## src/rtl/addsub_pkg.sv

```systemverilog
// Shared types and helpers for the pipelined add/subtract datapath.
// Latency: n/a (types and constants only).
// Backpressure: n/a.
package addsub_pkg;

  typedef enum logic [1:0] {
    OP_ADD = 2'b00,
    OP_SUB = 2'b01,
    OP_ADC = 2'b10,
    OP_SBB = 2'b11
  } op_e;

  typedef struct packed {
    logic c;
    logic v;
    logic z;
    logic n;
  } flags_t;

  // Bits of the carry chain resolved per pipeline stage.
  function automatic int slice_w(input int width, input int stages);
    return width / stages;
  endfunction

endpackage

```

## src/rtl/adder_slice.sv

```systemverilog
// Combinational W-bit slice adder with carry in/out; one per pipeline stage.
// Latency: 0 cycles (purely combinational).
// Backpressure: none; the enclosing stage register does the holding.
module adder_slice #(
  parameter int W = 16
) (
  input  logic [W-1:0] a,
  input  logic [W-1:0] b,
  input  logic         cin,
  output logic [W-1:0] sum,
  output logic         cout
);

  // One extra bit on the add so the carry-out is the top bit of the result.
  always_comb begin
    {cout, sum} = {1'b0, a} + {1'b0, b} + {{W{1'b0}}, cin};
  end

endmodule

```

## src/rtl/pipelined_addsub.sv

```systemverilog
// Pipelined ADD/SUB/ADC/SBB with NZCV flags; carry chain cut into STAGES slices.
// Latency: STAGES cycles from accept to out_valid; one op per cycle.
// Backpressure: global all-or-nothing stall while out_valid & ~out_ready. Option: ADDSUB_SAT_EN adds sat port.
module pipelined_addsub
  import addsub_pkg::*;
#(
  parameter int WIDTH  = 32,
  parameter int STAGES = 2
) (
  input  logic             clk,
  input  logic             rst,
  input  logic             in_valid,
  output logic             in_ready,
  input  logic [1:0]       op,
  input  logic [WIDTH-1:0] a,
  input  logic [WIDTH-1:0] b,
  input  logic             cin,
`ifdef ADDSUB_SAT_EN
  input  logic             sat,
`endif
  output logic             out_valid,
  input  logic             out_ready,
  output logic [WIDTH-1:0] result,
  output logic             flag_c,
  output logic             flag_v,
  output logic             flag_z,
  output logic             flag_n
);

  localparam int SW = slice_w(WIDTH, STAGES);

  if (WIDTH % STAGES != 0) begin : g_bad_width
    $error("pipelined_addsub: WIDTH must be divisible by STAGES");
  end
  if (STAGES < 1 || STAGES > 8) begin : g_bad_stages
    $error("pipelined_addsub: STAGES must be in 1..8");
  end

  // Inputs seen by each stage: stage 0 from the ports, stage k from stage k-1 registers.
  logic [WIDTH-1:0] st_a [STAGES];
  logic [WIDTH-1:0] st_b [STAGES];
  logic [WIDTH-1:0] st_r [STAGES];
  logic             st_c [STAGES];
  logic             st_v [STAGES];
`ifdef ADDSUB_SAT_EN
  logic             st_s [STAGES];
`endif

  logic             advance;
  op_e              op_sel;
  logic [WIDTH-1:0] b_eff;
  logic             c0;

  logic             out_valid_d, out_valid_q;
  logic [WIDTH-1:0] result_d, result_q;
  flags_t           flags_d, flags_q;

  assign advance  = ~out_valid_q | out_ready;
  assign in_ready = advance;

  // Subtraction is a + ~b + carry; ADC/SBB take their carry from cin.
  always_comb begin
    op_sel = op_e'(op);
    b_eff  = b;
    c0     = 1'b0;
    case (op_sel)
      OP_ADD: begin b_eff = b;  c0 = 1'b0; end
      OP_SUB: begin b_eff = ~b; c0 = 1'b1; end
      OP_ADC: begin b_eff = b;  c0 = cin;  end
      OP_SBB: begin b_eff = ~b; c0 = cin;  end
      default: begin b_eff = b; c0 = 1'b0; end
    endcase
  end

  assign st_a[0] = a;
  assign st_b[0] = b_eff;
  assign st_r[0] = '0;
  assign st_c[0] = c0;
  assign st_v[0] = in_valid;
`ifdef ADDSUB_SAT_EN
  assign st_s[0] = sat;
`endif

  for (genvar k = 0; k < STAGES; k++) begin : g_stage
    logic [SW-1:0] sum;
    logic          cout;

    adder_slice #(.W(SW)) u_slice (
      .a    (st_a[k][k*SW +: SW]),
      .b    (st_b[k][k*SW +: SW]),
      .cin  (st_c[k]),
      .sum  (sum),
      .cout (cout)
    );

    if (k < STAGES - 1) begin : g_mid
      localparam int DW = (k + 1) * SW;  // result bits resolved so far
      localparam int UW = WIDTH - DW;    // operand bits still to add

      logic [UW-1:0] a_d, a_q, b_d, b_q;
      logic [DW-1:0] r_d, r_q;
      logic          c_d, c_q, v_d, v_q;
`ifdef ADDSUB_SAT_EN
      logic          s_d, s_q;
`endif

      // Capture this slice's sum and carry plus the pending upper operand bits.
      always_comb begin
        a_d = a_q;
        b_d = b_q;
        r_d = r_q;
        c_d = c_q;
        v_d = v_q;
`ifdef ADDSUB_SAT_EN
        s_d = s_q;
`endif
        if (advance) begin
          a_d = st_a[k][WIDTH-1 -: UW];
          b_d = st_b[k][WIDTH-1 -: UW];
          r_d = st_r[k][DW-1:0] | (DW'(sum) << (k * SW));
          c_d = cout;
          v_d = st_v[k];
`ifdef ADDSUB_SAT_EN
          s_d = st_s[k];
`endif
        end
      end

      // Stage register; cleared on reset so in-flight ops are dropped.
      always_ff @(posedge clk or posedge rst) begin
        if (rst) begin
          a_q <= '0;
          b_q <= '0;
          r_q <= '0;
          c_q <= 1'b0;
          v_q <= 1'b0;
`ifdef ADDSUB_SAT_EN
          s_q <= 1'b0;
`endif
        end else begin
          a_q <= a_d;
          b_q <= b_d;
          r_q <= r_d;
          c_q <= c_d;
          v_q <= v_d;
`ifdef ADDSUB_SAT_EN
          s_q <= s_d;
`endif
        end
      end

      assign st_a[k+1] = {a_q, {DW{1'b0}}};
      assign st_b[k+1] = {b_q, {DW{1'b0}}};
      assign st_r[k+1] = {{UW{1'b0}}, r_q};
      assign st_c[k+1] = c_q;
      assign st_v[k+1] = v_q;
`ifdef ADDSUB_SAT_EN
      assign st_s[k+1] = s_q;
`endif
    end else begin : g_last
      logic [WIDTH-1:0] sum_full;
      logic [WIDTH-1:0] res;
      logic             a_msb;
      logic             ovf;

      // Final slice: assemble the full result, derive flags, optionally clamp.
      always_comb begin
        out_valid_d = out_valid_q;
        result_d    = result_q;
        flags_d     = flags_q;
        sum_full    = st_r[k] | (WIDTH'(sum) << (k * SW));
        a_msb       = st_a[k][WIDTH-1];
        ovf         = (a_msb == st_b[k][WIDTH-1]) & (sum_full[WIDTH-1] != a_msb);
        res         = sum_full;
`ifdef ADDSUB_SAT_EN
        if (st_s[k] && ovf) begin
          res = a_msb ? {1'b1, {(WIDTH-1){1'b0}}} : {1'b0, {(WIDTH-1){1'b1}}};
        end
`endif
        if (advance) begin
          out_valid_d = st_v[k];
          // Bubbles leave the last result in place rather than loading junk.
          if (st_v[k]) begin
            result_d  = res;
            flags_d.c = cout;
            flags_d.v = ovf;
            flags_d.z = ~|res;
            flags_d.n = res[WIDTH-1];
          end
        end
      end
    end
  end

  // Output register; async reset drops out_valid immediately.
  always_ff @(posedge clk or posedge rst) begin
    if (rst) begin
      out_valid_q <= 1'b0;
      result_q    <= '0;
      flags_q     <= '0;
    end else begin
      out_valid_q <= out_valid_d;
      result_q    <= result_d;
      flags_q     <= flags_d;
    end
  end

  assign out_valid = out_valid_q;
  assign result    = result_q;
  assign flag_c    = flags_q.c;
  assign flag_v    = flags_q.v;
  assign flag_z    = flags_q.z;
  assign flag_n    = flags_q.n;

endmodule
```

## config.mk

```make
export PLATFORM = ihp-sg13g2
export DESIGN_NAME = pipelined_addsub
export DESIGN_NICKNAME = d
export VERILOG_FILES = /design/src/rtl/addsub_pkg.sv /design/src/rtl/adder_slice.sv /design/src/rtl/pipelined_addsub.sv
export SDC_FILE = /design/constraint.sdc
export NUM_CORES = 1
export LEC_CHECK = 0
export ABC_AREA = 1
export ABC_CLOCK_PERIOD_IN_PS = 2800
export BUFFER_PORTS_ARGS = -buffer_cell sg13g2_buf_2
export CAP_MARGIN = 15
export CORE_UTILIZATION = 40
export DETAILED_ROUTE_END_ITERATION = 16
export SLEW_MARGIN = 20
export SYNTH_ARGS = -nofsm -noshare
export SYNTH_HDL_FRONTEND = slang
export SYNTH_HIERARCHICAL = 1
export SYNTH_SLANG_ARGS = --single-unit
export TNS_END_PERCENT = 5
```

## constraint.sdc

```tcl
create_clock -name clk -period 2.8 [get_ports clk]
set_input_delay 0.42 -clock clk [delete_from_list [all_inputs] [get_ports clk]]
set_output_delay 0.42 -clock clk [all_outputs]
set_load 0.05 [all_outputs]
```

== Word level (Yosys, flattened, before mapping) ==
Index checks and enable logic that the tools add are counted.
Word-level totals
  flip-flop bits (word level): 87
  bits of input ports: 71
  output and inout port bits: 38
  word-level logic and storage cells: 34
Operators by class
  add/sub/neg operators: 4
  equality and inequality tests: 5
  mux-type cells: 2
  bitwise gates (word level): 5
  reductions and logical operators: 7
Operators by type and width (count)
  $pmux 32 s2: 1
  $add 16x16->17: 2
  $add 17x1->17: 2
  $not 32->32: 1
  $or 16x32->32: 1
  $reduce_or 32->1: 1
  $reduce_or 2->1: 3
  $eq 2x2->1 const B: 2
  $pmux 1 s3: 1
  $eq 2x1->1 const B: 1
  $logic_not 2->1: 1
  $reduce_and 2->1: 1
  $and 1x1->1: 1
  $eq 1x1->1: 1
  $logic_not 1->1: 1
  $ne 1x1->1: 1
  $not 1->1: 1
  $or 1x1->1: 1

== Longest topological paths before layout ==
Gate-level depths: netlist of the first run.
  depth in word-level cells: 5
  depth in mapped cells: 28
  depth with buffers taken out: 28

== By module ==
Netlist of the first run, hierarchy kept.
Modules (own cells, without submodules)
  pipelined_addsub: instances 1, cells an instance 333, area an instance 6753.2 µm², seq. area each 4213.0 µm²
  adder_slice: instances 2, cells an instance 115, area an instance 1054.2 µm², seq. area each 0.0 µm²

== Worst setup path after synthesis of the first run ==
OpenSTA, ideal clock, no wires.
  path type: input to register
  start: input op[0]
  end: register g_stage[0].g_mid.r_q[15]
  library setup time: 0.128 ns
  data arrival time: 2.006 ns
  data required time: 2.672 ns
  slack: 0.666 ns
  cell stages on the path: 25
  buffers on the path: 2
  path through: buf_2 -> buf_2 -> xor2_1 -> nor2_2 -> o21ai_1 -> nand2_1 -> nand2_2 -> nand2_2 -> nand2_2 -> nand2_2 -> nand2_2 -> nand3_1 -> nand2_2 -> nand2_2 -> nand2_2 -> nand2_2 -> nand2_2 -> nand2_2 -> nand2_2 -> nand2_2 -> nand3_1 -> nand3_1 -> nand2_1 -> nand2_1 -> o21ai_1
On the way
  longest elaborated chain between the ends: 5
  elaborated cells between the ends (all ways): 11
  classes of those cells: add/sub (2); eq/ne (3); mux (2); reduce/logical (4)
RTL lines
  start: declaration: RTL line pipelined_addsub.sv:14  | input logic [1:0] op,
  $eq 2x2->1 (tied with other cells): RTL line pipelined_addsub.sv:66  | case (op_sel)
  $reduce_or 2->1 (no source line)
  $pmux 32 s2 (*): RTL line pipelined_addsub.sv:66
  net b_eff[0]: RTL line pipelined_addsub.sv:51  | logic [WIDTH-1:0] b_eff;
  $add 16x16->17 (*): RTL line adder_slice.sv:16  | {cout, sum} = {1'b0, a} + {1'b0, b} + {{W{1'b0}}, cin};
  $add 17x1->17 (*): RTL line adder_slice.sv:16
  net g_stage[0].sum[15]: RTL line pipelined_addsub.sv:85  | logic [SW-1:0] sum;
  end signal: assignment: RTL line pipelined_addsub.sv:143  | r_q <= r_d;
  end: declaration: RTL line pipelined_addsub.sv:101  | logic [DW-1:0] r_d, r_q;
Mark *: on every way through the listed nets, which the timed path passes. The rest lies on a longest branch.
A chain may end at the register's enable or synchronous reset.

== Worst setup path after layout of the first run ==
  start: register g_stage[0].g_mid.a_q[0]
  end: register flags_q (netlist bit flag_z)
On the way
  longest elaborated chain between the ends: 5
RTL lines
  start: declaration: RTL line pipelined_addsub.sv:100  | logic [UW-1:0] a_d, a_q, b_d, b_q;
  start signal: assignment: RTL line pipelined_addsub.sv:132  | a_q <= '0;
  start signal: assignment: RTL line pipelined_addsub.sv:141  | a_q <= a_d;
  $add 16x16->17: RTL line adder_slice.sv:16
  $add 17x1->17: RTL line adder_slice.sv:16
  net g_stage[1].sum[15]: RTL line pipelined_addsub.sv:85
  $or 16x32->32: RTL line pipelined_addsub.sv:171  | sum_full = st_r[k] | (WIDTH'(sum) << (k * SW));
  $reduce_or 32->1: RTL line pipelined_addsub.sv:187  | flags_d.z = ~|res;
  $logic_not 1->1: RTL line pipelined_addsub.sv:187
  end signal: assignment: RTL line pipelined_addsub.sv:204  | flags_q <= flags_d;
  end: declaration: RTL line pipelined_addsub.sv:56  | flags_t flags_d, flags_q;
The timed path passes the listed nets, and every way through them passes these cells.

==> summary.md, run 1 <==
| Metric | Value |
|---|---|
| Fraction of the yosys area taken by sequential cells | 47.5% |
| Fin util | 48.9% |
| TritonRoute pass-1 iters | 4 |
| Antenna Nets Post-Route | 0 |
| Die span in y | 184 um |
| Power Density | 450 nW/um2 |
| Largest net degree at the start of global routing | 17 |
| Max-cap violation count | 0 |
| CTS max path bufs | 2 |
| Later-pin clock latency in the skew report | 0.30 ns |
| Crit start category | register |
| Setup bufs post-CTS | 0 |
| First DRT Iteration DRCs | 182 |
| IR drop worst, VDD | 10.3 mV |
| Core area | 21900 um2 |
| Die area | 33800 um2 |
| Post-DP HPWL | 13400 um |
| Cts-stage hold buffer count | 0 |
| Root Buffer | buf_8 |
| Yosys warns | 5 |
| Synth unique cells | 23 |
| GP Congestion | 0.537 |
| Worst Hold Depth | 2 |
| Synthesized cell area | 8860 um2 |
| R2R Setup Slk | 0.72 ns |
| Cell count after synthesis | 563 |
| Total I/O pin count | 109 |
| Critical path fanouts, max | 3 |
| Req. time, crit path | 2.98 ns |
| Compound-Gate Fraction of Synth Area | 7.47% |
| Via density | 5.35 |
| Crit path DAT | 2.25 ns |
| CTS tree | done |
| Main combinational cell family by area after synthesis | simple AND/OR/NAND/NOR gates |
| RSZ-0062 raised after global routing | false |
| Remaining global-route overflow | 0 |
| DIE WIDTH | 184 um |
| Failing checks | fanout limit |
| Metal4 WL | 211 um |
| Overall Power | 4.81 mW |
| TNS Setup | 0 ns |
| H-tree Lvls | 4 |
| Nets@finish | 779 |
| Reg2reg path depth | 28 |
| Resized Gates After CTS | 0 |
| Ant diodes | 0 |
| Most frequent cells in the layout | 109 x nand2_1, 109 x buf_2, 86 x dfrbpq_1, 59 x inv_1, 53 x nor2_1 |
| DRC | 0 |
| Slew Limit Fails | 0 |
| Total CTS buffers | 17 |
| Starting Density | 40.5% |
| Final period util | 74.1% |
| Crit-path slowest cell | dfrbpq_1 |
| Metal2 wire length | 9210 um |
| Worst-path clk slew | 0.03 ns |
| CP max stage delay | 0.21 ns |
| Placement Rows | 39 |
| GRT Util Overall | 6.63% |
| Post-synthesis xor/xnor area fraction | 11.8% |
| First-pass GRT wire length | 25600 um |
| Clock Skew | 0.00478 ns |
| PortBufs | 108 |
| Number of global-route vias before repair | 4031 |
| Synth Register Bits | 86 |
| Tap Cells | 0 |
| Rel. slew slack | 88.2% |
| Post-synthesis simple-gate area fraction | 20.7% |
| Share of post-route cells with drive strength above 1 | 22.3% |
| Max-fanout violation count | 1 |
| Vias | 3829 |
| Run status | finished with violations |
| Routed WL per cell | 22.5 um |
| Max Fclk | 482 MHz |
| Slew at the pin closest to its max-slew limit | 0.297 ns |
| Most common cell on crit path | nand2_2 |
| Syn_area_per_cell | 15.7 um2 |
| Synth Net Count | 634 |
| Metal3 wire length | 6690 um |
| # fillers | 1285 |
| Kind of critical path | reg2reg |
| Endpoints failing hold | 0 |
| Crit end category | register |
| DRT Wirelength | 16100 um |
| P_leak | 765 nW |
| Syn-to-layout area delta | 20.7% |
| Initial antenna violation count | 0 |
| Final setup vio count | 0 |
| Final critical-path required period | 2.08 ns |
| Mux cell area share after synthesis | 6.55% |
| Sink Count | 86 |
| HP Class | reg2reg |
[final timing paths]
path                                                     start                                    to
max                        g_stage[0].g_mid.a_q[0]$_DFFE_PP0P_                    flag_z$_DFFE_PP0P_
min                                      result[3]$_DFFE_PP0P_                 result[3]$_DFFE_PP0P_
max reg2reg                g_stage[0].g_mid.a_q[0]$_DFFE_PP0P_                    flag_z$_DFFE_PP0P_
min reg2reg                              result[3]$_DFFE_PP0P_                 result[3]$_DFFE_PP0P_
max in group asynchronous                                  rst   g_stage[0].g_mid.b_q[3]$_DFFE_PP0P_
min in group asynchronous                                  rst  g_stage[0].g_mid.b_q[12]$_DFFE_PP0P_
[power breakdown]
group / internal, mW / switching [mW]
combinational: 0.466 / 0.839
clock: 0.865 / 0.383
sequential: 2.11 / 0.144
[synth_stat cells]
| cell | instances | area [um2] |
|---|---|---|
| nand2_1 | 109 | 791 |
| dfrbpq_1 | 86 | 4210 |
| nor2_1 | 53 | 385 |
| inv_1 | 49 | 267 |
| o21ai_1 | 44 | 399 |
| xnor2_1 | 40 | 581 |
| mux2_1 | 32 | 581 |
| xor2_1 | 32 | 464 |
| a21oi_1 | 29 | 263 |
| nand2_2 | 27 | 294 |
| buf_2 | 12 | 109 |
| nand3_1 | 12 | 109 |
| nor2b_1 | 8 | 72.6 |
| or2_1 | 8 | 72.6 |
| buf_1 | 4 | 29.0 |
| buf_8 | 3 | 70.8 |
| nand2b_1 | 3 | 27.2 |
| nor2_2 | 3 | 32.7 |
| buf_4 | 2 | 29.0 |
| inv_4 | 2 | 21.8 |
| nor3_1 | 2 | 18.1 |
| or2_2 | 2 | 21.8 |
| nand4_1 | 1 | 10.9 |
[routing by layer]
metal | track usage [%] | part of all wire (%) | up-vias
Metal1 | - | - | 2136
Metal2 | 17.1 | 57 | 1655
Metal3 | 10.2 | 42 | 38
Metal4 | 0 | 1.3 | 0
Metal5 | 0 | 0 | -
[cell families (layout without fill, tap and decap cells)]
family / after synthesis / count (layout)
mux: 32 / 32
compound gates: 73 / 73
buf+inv: 72 / 225
flops: 86 / 86
xor+xnor: 72 / 72
simple gates: 228 / 228
[worst max-delay path: cells and delay by family (launching register included)]
family           cells  cell delay [ns]
AND/OR/NAND/NOR     27             1.61
flip-flops           1             0.21
AO/OA/AOI/OAI        1             0.14
[registers in the layout (all words and copies together) (netlist names)]
register,cells
result,32
g_stage.g_mid.a_q,16
g_stage.g_mid.c_q,1
out_valid,1
flag_z,1
g_stage.g_mid.b_q,16
g_stage.g_mid.v_q,1
flag_c,1
flag_v,1
g_stage.g_mid.r_q,16
[through the flow]
step                hold slack [ns]  instances  worst slack [ns]  cell area, um2
finish                        0.286        716             0.724           10700
global route                  0.283        716             0.440           10700
CTS                           0.279        716             0.697           10700
detailed placement            0.281        689             0.634            9890
global placement              0.278        689             0.681            9890
floorplan                     0.288        563             0.666            8860
[area by class of cell]
class	instances	area (um2)	area share, %
Clock buffer	17	749	7.01
Clock inverter	10	54.4	0.509
Inverter	51	288	2.70
Multi-Input combinational cell	405	4120	38.6
Sequential cell	86	4210	39.4
Timing Repair Buffer	147	1260	11.8
No activity file was read; power rests on OpenSTA's default activity.
==> inputs of run 2 (changes only) <==
--- a/config.mk
+++ b/config.mk
@@ -6,7 +6,7 @@
 export NUM_CORES = 1
 export LEC_CHECK = 0
 export ABC_AREA = 1
-export ABC_CLOCK_PERIOD_IN_PS = 2800
+export ABC_CLOCK_PERIOD_IN_PS = 1800
 export BUFFER_PORTS_ARGS = -buffer_cell sg13g2_buf_2
 export CAP_MARGIN = 15
 export CORE_UTILIZATION = 40
==> constraint.sdc (replaced) <==
create_clock -name clk -period 1.8 [get_ports clk]
set_input_delay 0.27 -clock clk [delete_from_list [all_inputs] [get_ports clk]]
set_output_delay 0.27 -clock clk [all_outputs]
set_load 0.05 [all_outputs]
==> run 2 against run 1 <==
Effect of this change: the flow finishes with violations (fanout limit, setup timing); combinational power up 82%; register-to-register slack worse by 0.93 ns; sequential share of layout area shrank 3.3 points; critical endpoint unchanged; largest power group unchanged; highest routed layer is now Metal5.
==> summary.md, run 2 (synthesis gave the netlist of run 1 again) <==
| Metric | Value |
|---|---|
| CP startpoint | g_stage[0].g_mid.a_q[0]$_DFFE_PP0P_ (unchanged) |
| Crit start category | register (unchanged) |
| Failing checks | fanout limit, setup timing (was fanout limit) |
| Most common cell after layout, fill and taps aside | buf_1 |
| Tap Cells | 0 (unchanged) |
| Routed WL per cell | 21.7 um (was 22.5 um) |
| Overall Power | 7.84 mW (was 4.81 mW) |
| Worst-path clk slew | 0.03 ns (about the same) |
| Hold slack | 0.165 ns (was 0.286 ns) |
| CP endpoint | flag_z$_DFFE_PP0P_ (unchanged) |
| Share of post-route cells with drive strength above 1 | 23.1% (was 22.3%) |
| Most common cell on crit path | buf_1 (was nand2_2) |
| Run status | finished with violations (unchanged) |
| HP Class | in2reg (was reg2reg) |
| Antenna Nets Post-Route | 0 (unchanged) |
| Nets@finish | 900 (was 779) |
| Reg2reg path depth | 24 (was 28) |
| PortBufs | 108 (unchanged) |
| Most frequent cells in the layout | 144 x buf_1, 122 x buf_2, 103 x nand2_1, 83 x dfrbpq_1, 57 x inv_1 (was 109 x nand2_1, 109 x buf_2, 86 x dfrbpq_1, 59 x inv_1, 53 x nor2_1) |
| Worst R2R Start | g_stage[0].g_mid.a_q[0]$_DFFE_PP0P_ (unchanged) |
| DIE WIDTH | 184 um (unchanged) |
| Slew at the pin closest to its max-slew limit | 0.264 ns (was 0.297 ns) |
| H-tree Lvls | 4 (unchanged) |
| Ant diodes | 0 (unchanged) |
| Worst Hold Depth | 2 (unchanged) |
| TritonRoute pass-1 iters | 4 (unchanged) |
| Via density | 5.23 (was 5.35) |
| Max-fanout violation count | 1 (unchanged) |
| Total CTS buffers | 17 (unchanged) |
| Placement Rows | 39 (unchanged) |
| Root Buffer | buf_8 (unchanged) |
| Rel. slew slack | 89.5% (was 88.2%) |
| GP Congestion | 0.535 (was 0.537) |
| Starting Density | 40.5% (unchanged) |
| Vias | 4377 (was 3829) |
| Kind of critical path | reg2reg (unchanged) |
| Placement Cell Area | 10300 um2 (was 9890 um2) |
| FF-to-FF End | flag_z$_DFFE_PP0P_ (unchanged) |
| Number of global-route vias before repair | 4635 (was 4031) |
| Final period util | 111% (was 74.1%) |
| Sink Count | 86 (unchanged) |
| GRT Util Overall | 7.47% (was 6.63%) |
| Post-Place Setup Slack | -0.155 ns (was 0.634 ns) |
| Max-cap violation count | 0 (unchanged) |
| Syn-to-layout area delta | 31.7% (was 20.7%) |
| CP max stage delay | 0.21 ns (about the same) |
| Remaining global-route overflow | 0 (unchanged) |
| First DRT Iteration DRCs | 206 (was 182) |
| Crit-path slowest cell | dfrbpq_2 (was dfrbpq_1) |
| Post-Layout Cell Count | 837 (was 716) |
| Initial antenna violation count | 0 (unchanged) |
| TNS Setup | -0.601 ns (was 0 ns) |
| Crit path DAT | 2.18 ns (was 2.25 ns) |
| CTS max path bufs | 2 (unchanged) |
| Largest register FFs | 32 (unchanged) |
| Die span in y | 184 um (unchanged) |
| Dpl cells | 747 (was 689) |
| Crit end category | register (unchanged) |
| IR drop worst, VDD | 12.8 mV (was 10.3 mV) |
| R2R Setup Slk | -0.20 ns (was 0.72 ns) |
| DRC | 0 (unchanged) |
| DRT Wirelength | 18200 um (was 16100 um) |
| Clock Skew | 0.00439 ns (was 0.00478 ns) |
| Total I/O pin count | 109 (unchanged) |
| Core area | 21900 um2 (unchanged) |
| Cell Chain, Critical Path | nor2_2 -> o21ai_1 -> nand2_1 -> nand2_2 -> nand2_2 -> nand2_2 -> buf_1 -> buf_1 -> buf_1 -> buf_1 -> buf_1 -> buf_1 -> buf_1 -> buf_1 -> buf_1 -> buf_1 -> buf_1 -> buf_2 -> xnor2_1 -> nor2_2 -> nand3_1 -> nor2_1 -> nand2_1 -> nand2_1 |
| CTS tree | done (unchanged) |
| Design area | 11700 um2 (was 10700 um2) |
| Req. time, crit path | 1.97 ns (was 2.98 ns) |
| Fin util | 53.4% (was 48.9%) |
| First-pass GRT wire length | 29000 um (was 25600 um) |
| Final worst slack | -0.203 ns (was 0.724 ns) |
| Post-DP HPWL | 13800 um (was 13400 um) |
| Endpoints failing hold | 0 (unchanged) |
| Die area | 33800 um2 (unchanged) |
| Final setup vio count | 6 (was 0) |
| P_leak | 716 nW (was 765 nW) |
| Critical path fanouts, max | 3 (unchanged) |
| Max Fclk | 499 MHz (was 482 MHz) |
| RSZ-0062 raised after global routing | true (was false) |
| Final critical-path required period | 2.00 ns (was 2.08 ns) |
| Slew Limit Fails | 0 (unchanged) |
| Later-pin clock latency in the skew report | 0.29 ns (was 0.30 ns) |
| Power Density | 671 nW/um2 (was 450 nW/um2) |
| Largest net degree at the start of global routing | 17 (unchanged) |
## run 2: changes by cell type in the layout (fill, tap and decap cells not counted), sizes merged
cell / change
buf: +121
## run 2: worst min path at each step
stage	start	endpoint
after floorplan	g_stage[0].g_mid.v_q$_DFFE_PP0P_	out_valid$_DFFE_PP0P_
after global placement	result[4]$_DFFE_PP0P_	result[4]$_DFFE_PP0P_
after global routing	a[19]	g_stage[0].g_mid.a_q[3]$_DFFE_PP0P_
after detailed placement	result[5]$_DFFE_PP0P_	result[5]$_DFFE_PP0P_
after CTS	a[31]	g_stage[0].g_mid.a_q[15]$_DFFE_PP0P_
final	a[23]	g_stage[0].g_mid.a_q[7]$_DFFE_PP0P_
## run 2: cell type report
| type | instances | area (um2) |
|---|---|---|
| inverter | 51 | 292 |
| sequential | 86 | 4220 |
| clock buffer | 17 | 749 |
| multi-input combinational | 405 | 4170 |
| fill | 1229 | 10200 |
| clock inverter | 10 | 54.4 |
| timing repair buffer | 268 | 2190 |
## run 2: timing repair
item | 4_1_cts | 5_1_grt
pin swaps | 7 | 13
gates resized for setup | 5 | 27
setup endpoints to repair | 3 | 12
gates cloned | 0 | 0
hold buffers | 0 | 0
setup buffers | 63 | 7
## run 2: per-layer routing
metal	track usage [%]	part of all wire (%)	wire, um
Metal2	19.4	56	10100
Metal3	11.2	40	7320
Metal4	0.213	3.8	692
Metal5	0	0.14	26
## run 2: report_power, final
part | total [mW] | switching [mW] | internal [mW]
sequential | 3.51 | 0.219 | 3.29
combinational | 2.37 | 1.43 | 0.939
clock | 1.96 | 0.611 | 1.35
total | 7.84 | 2.26 | 5.58
## run 2: worst max-delay path: cells and delay by family (launching register included)
family                 cells  cell delay (ns)
AO/OA/AOI/OAI              1             0.12
XOR/XNOR                   1             0.12
buffers and inverters     12             0.83
flip-flops                 1             0.21
AND/OR/NAND/NOR           10             0.59
==> inputs of run 3 (changes only) <==
--- a/config.mk
+++ b/config.mk
@@ -6,7 +6,7 @@
 export NUM_CORES = 1
 export LEC_CHECK = 0
 export ABC_AREA = 1
-export ABC_CLOCK_PERIOD_IN_PS = 1800
+export ABC_CLOCK_PERIOD_IN_PS = 2500
 export BUFFER_PORTS_ARGS = -buffer_cell sg13g2_buf_2
 export CAP_MARGIN = 15
 export CORE_UTILIZATION = 40
==> constraint.sdc (replaced) <==
create_clock -name clk -period 2.5 [get_ports clk]
set_input_delay 0.375 -clock clk [delete_from_list [all_inputs] [get_ports clk]]
set_output_delay 0.375 -clock clk [all_outputs]
set_load 0.05 [all_outputs]
==> run 3 against run 2 <==
Effect of this change: the run ends with fanout limit unresolved; critical path depth increased by 4; die area unchanged; register-to-register slack improved by 0.67 ns; non-clock buffer count decreased by 121; worst setup slack improved by 0.67 ns.
==> summary.md, run 3 (synthesis gave the netlist of run 1 again) <==
| Metric | Value |
|---|---|
| Most frequent cells in the layout | 110 x buf_2, 109 x nand2_1, 86 x dfrbpq_1, 59 x inv_1, 53 x nor2_1 (was 144 x buf_1, 122 x buf_2, 103 x nand2_1, 83 x dfrbpq_1, 57 x inv_1) |
| Resized Gates After CTS | 0 (was 5) |
| Share of post-route cells with drive strength above 1 | 22.5% (was 23.1%) |
| Rel. slew slack | 87.9% (was 89.5%) |
| Slew Limit Fails | 0 (unchanged) |
| Buf/Inv on CP | 0 (was 12) |
| Total CTS buffers | 17 (unchanged) |
| Starting Density | 40.5% (unchanged) |
| Initial antenna violation count | 0 (unchanged) |
| Syn-to-layout area delta | 20.7% (was 31.7%) |
| IR drop worst, VDD | 6.86 mV (was 12.8 mV) |
| H-tree Lvls | 4 (unchanged) |
| Crit path DAT | 2.22 ns (was 2.18 ns) |
| Core area | 21900 um2 (unchanged) |
| Post-Layout Cell Count | 716 (was 837) |
| Req. time, crit path | 2.68 ns (was 1.97 ns) |
| TNS Setup | 0 ns (was -0.601 ns) |
| Hold slack | 0.248 ns (was 0.165 ns) |
| CP max stage delay | 0.21 ns (about the same) |
| Largest register FFs | 32 (unchanged) |
| Worst-path clk slew | 0.03 ns (about the same) |
| Routed WL per cell | 22.0 um (was 21.7 um) |
| Setup bufs post-CTS | 0 (was 63) |
| P_leak | 763 nW (was 716 nW) |
| Crit start category | register (unchanged) |
| # fillers | 1305 (was 1229) |
| DIE WIDTH | 184 um (unchanged) |
| Via density | 5.30 (was 5.23) |
| GRT Util Overall | 6.45% (was 7.47%) |
| Final setup vio count | 0 (was 6) |
| Run status | finished with violations (unchanged) |
| Nets@finish | 779 (was 900) |
| Vias | 3792 (was 4377) |
| Final worst slack | 0.467 ns (was -0.203 ns) |
| Post-DP HPWL | 13200 um (was 13800 um) |
| TritonRoute pass-1 iters | 4 (unchanged) |
| Failing checks | fanout limit (was fanout limit, setup timing) |
| Power Density | 502 nW/um2 (was 671 nW/um2) |
| RSZ-0062 raised after global routing | false (was true) |
| PortBufs | 108 (unchanged) |
| Die area | 33800 um2 (unchanged) |
| Cts-stage hold buffer count | 0 (unchanged) |
| Post-Place Setup Slack | 0.360 ns (was -0.155 ns) |
| DRT Wirelength | 15700 um (was 18200 um) |
| Overall Power | 5.37 mW (was 7.84 mW) |
| Max layer used | Metal4 (was Metal5) |
| CTS max path bufs | 2 (unchanged) |
| Number of global-route vias before repair | 4041 (was 4635) |
| Most common cell after layout, fill and taps aside | buf_2 (was buf_1) |
| Die span in y | 184 um (unchanged) |
| Design area | 10700 um2 (was 11700 um2) |
| Kind of critical path | reg2reg (unchanged) |
| Placement Rows | 39 (unchanged) |
| Placement Cell Area | 9890 um2 (was 10300 um2) |
| Clock Skew | 0.00765 ns (was 0.00439 ns) |
| Later-pin clock latency in the skew report | 0.30 ns (was 0.29 ns) |
| Root Buffer | buf_8 (unchanged) |
| Max Fclk | 492 MHz (was 499 MHz) |
| Dpl cells | 689 (was 747) |
| Largest net degree at the start of global routing | 17 (unchanged) |
| Critical path fanouts, max | 3 (unchanged) |
| Metal4 WL | 56 um (was 692 um) |
| Remaining global-route overflow | 0 (unchanged) |
| GP Congestion | 0.536 (was 0.535) |
| Max-fanout violation count | 1 (unchanged) |
| Final critical-path required period | 2.03 ns (was 2.00 ns) |
| Fin util | 48.9% (was 53.4%) |
| Antenna Nets Post-Route | 0 (unchanged) |
| DRC | 0 (unchanged) |
| Endpoints failing hold | 0 (unchanged) |
| Slew at the pin closest to its max-slew limit | 0.305 ns (was 0.264 ns) |
| CTS tree | done (unchanged) |
| CP delay by family, top | simple AND/OR/NAND/NOR gates (was buffers and inverters) |
| Sink Count | 86 (unchanged) |
| Crit end category | register (unchanged) |
| Crit-path slowest cell | dfrbpq_1 (was dfrbpq_2) |
| Tap Cells | 0 (unchanged) |
| HP Class | in2reg (unchanged) |
| First-pass GRT wire length | 24800 um (was 29000 um) |
| Most common cell on crit path | nand2_2 (was buf_1) |
| Metal2 wire length | 8970 um (was 10100 um) |
| Total I/O pin count | 109 (unchanged) |
| First DRT Iteration DRCs | 128 (was 206) |
| Max-cap violation count | 0 (unchanged) |
| Final period util | 81.3% (was 111%) |
| Ant diodes | 0 (unchanged) |
| Metal3 wire length | 6690 um (was 7320 um) |
-- run 3: changes by cell type in the layout (fill, tap and decap cells not counted), moves of 3 or more --
cell and change:
buf_1 -107, buf_2 -12, dfrbpq_1 +3, dfrbpq_2 -3
nand2_1 +6, nand2_2 -6, nor2_1 +5, nor2_2 -5
-- run 3: final cells by class --
cell class / count / area (um2) / share of cell area [%]
clock buffers: 17 / 749 / 7.01
clock inverters: 10 / 54.4 / 0.509
inverters: 51 / 288 / 2.70
multi-input cells: 405 / 4120 / 38.5
flip-flops and latches: 86 / 4210 / 39.4
repair buffers: 147 / 1270 / 11.8
-- run 3: worst paths after layout --
kind	startpoint	end	slack (ns)	cells after the start
min in group asynchronous	rst	result[29]$_DFFE_PP0P_	0.51	3
max in group asynchronous	rst	g_stage[0].g_mid.b_q[2]$_DFFE_PP0P_	1.46	5
setup / recovery	g_stage[0].g_mid.b_q[0]$_DFFE_PP0P_	flag_z$_DFFE_PP0P_	0.47	28
setup reg to reg	g_stage[0].g_mid.b_q[0]$_DFFE_PP0P_	flag_z$_DFFE_PP0P_	0.47	28
hold reg to reg	result[3]$_DFFE_PP0P_	result[3]$_DFFE_PP0P_	0.29	2
hold / removal	in_valid	g_stage[0].g_mid.v_q$_DFFE_PP0P_	0.25	3
-- run 3: worst register-to-register path, delay by kind of cell (launching register included) --
kind               cells  stage delay (ns)
DFF                    1             0.21
AOI/OAI and AO/OA      1             0.13
and+or+nand+nor       27             1.57
-- run 3: where the power goes --
group | switching (mW) | internal, mW
clock | 0.422 | 0.969
combinational | 0.935 | 0.522
sequential | 0.156 | 2.37
-- run 3: routing by layer --
layer / up-vias / track usage [%]
Metal1: 2143 / -
Metal2: 1633 / 16.3
Metal3: 16 / 10.1
Metal4: 0 / 0
Metal5: - / 0
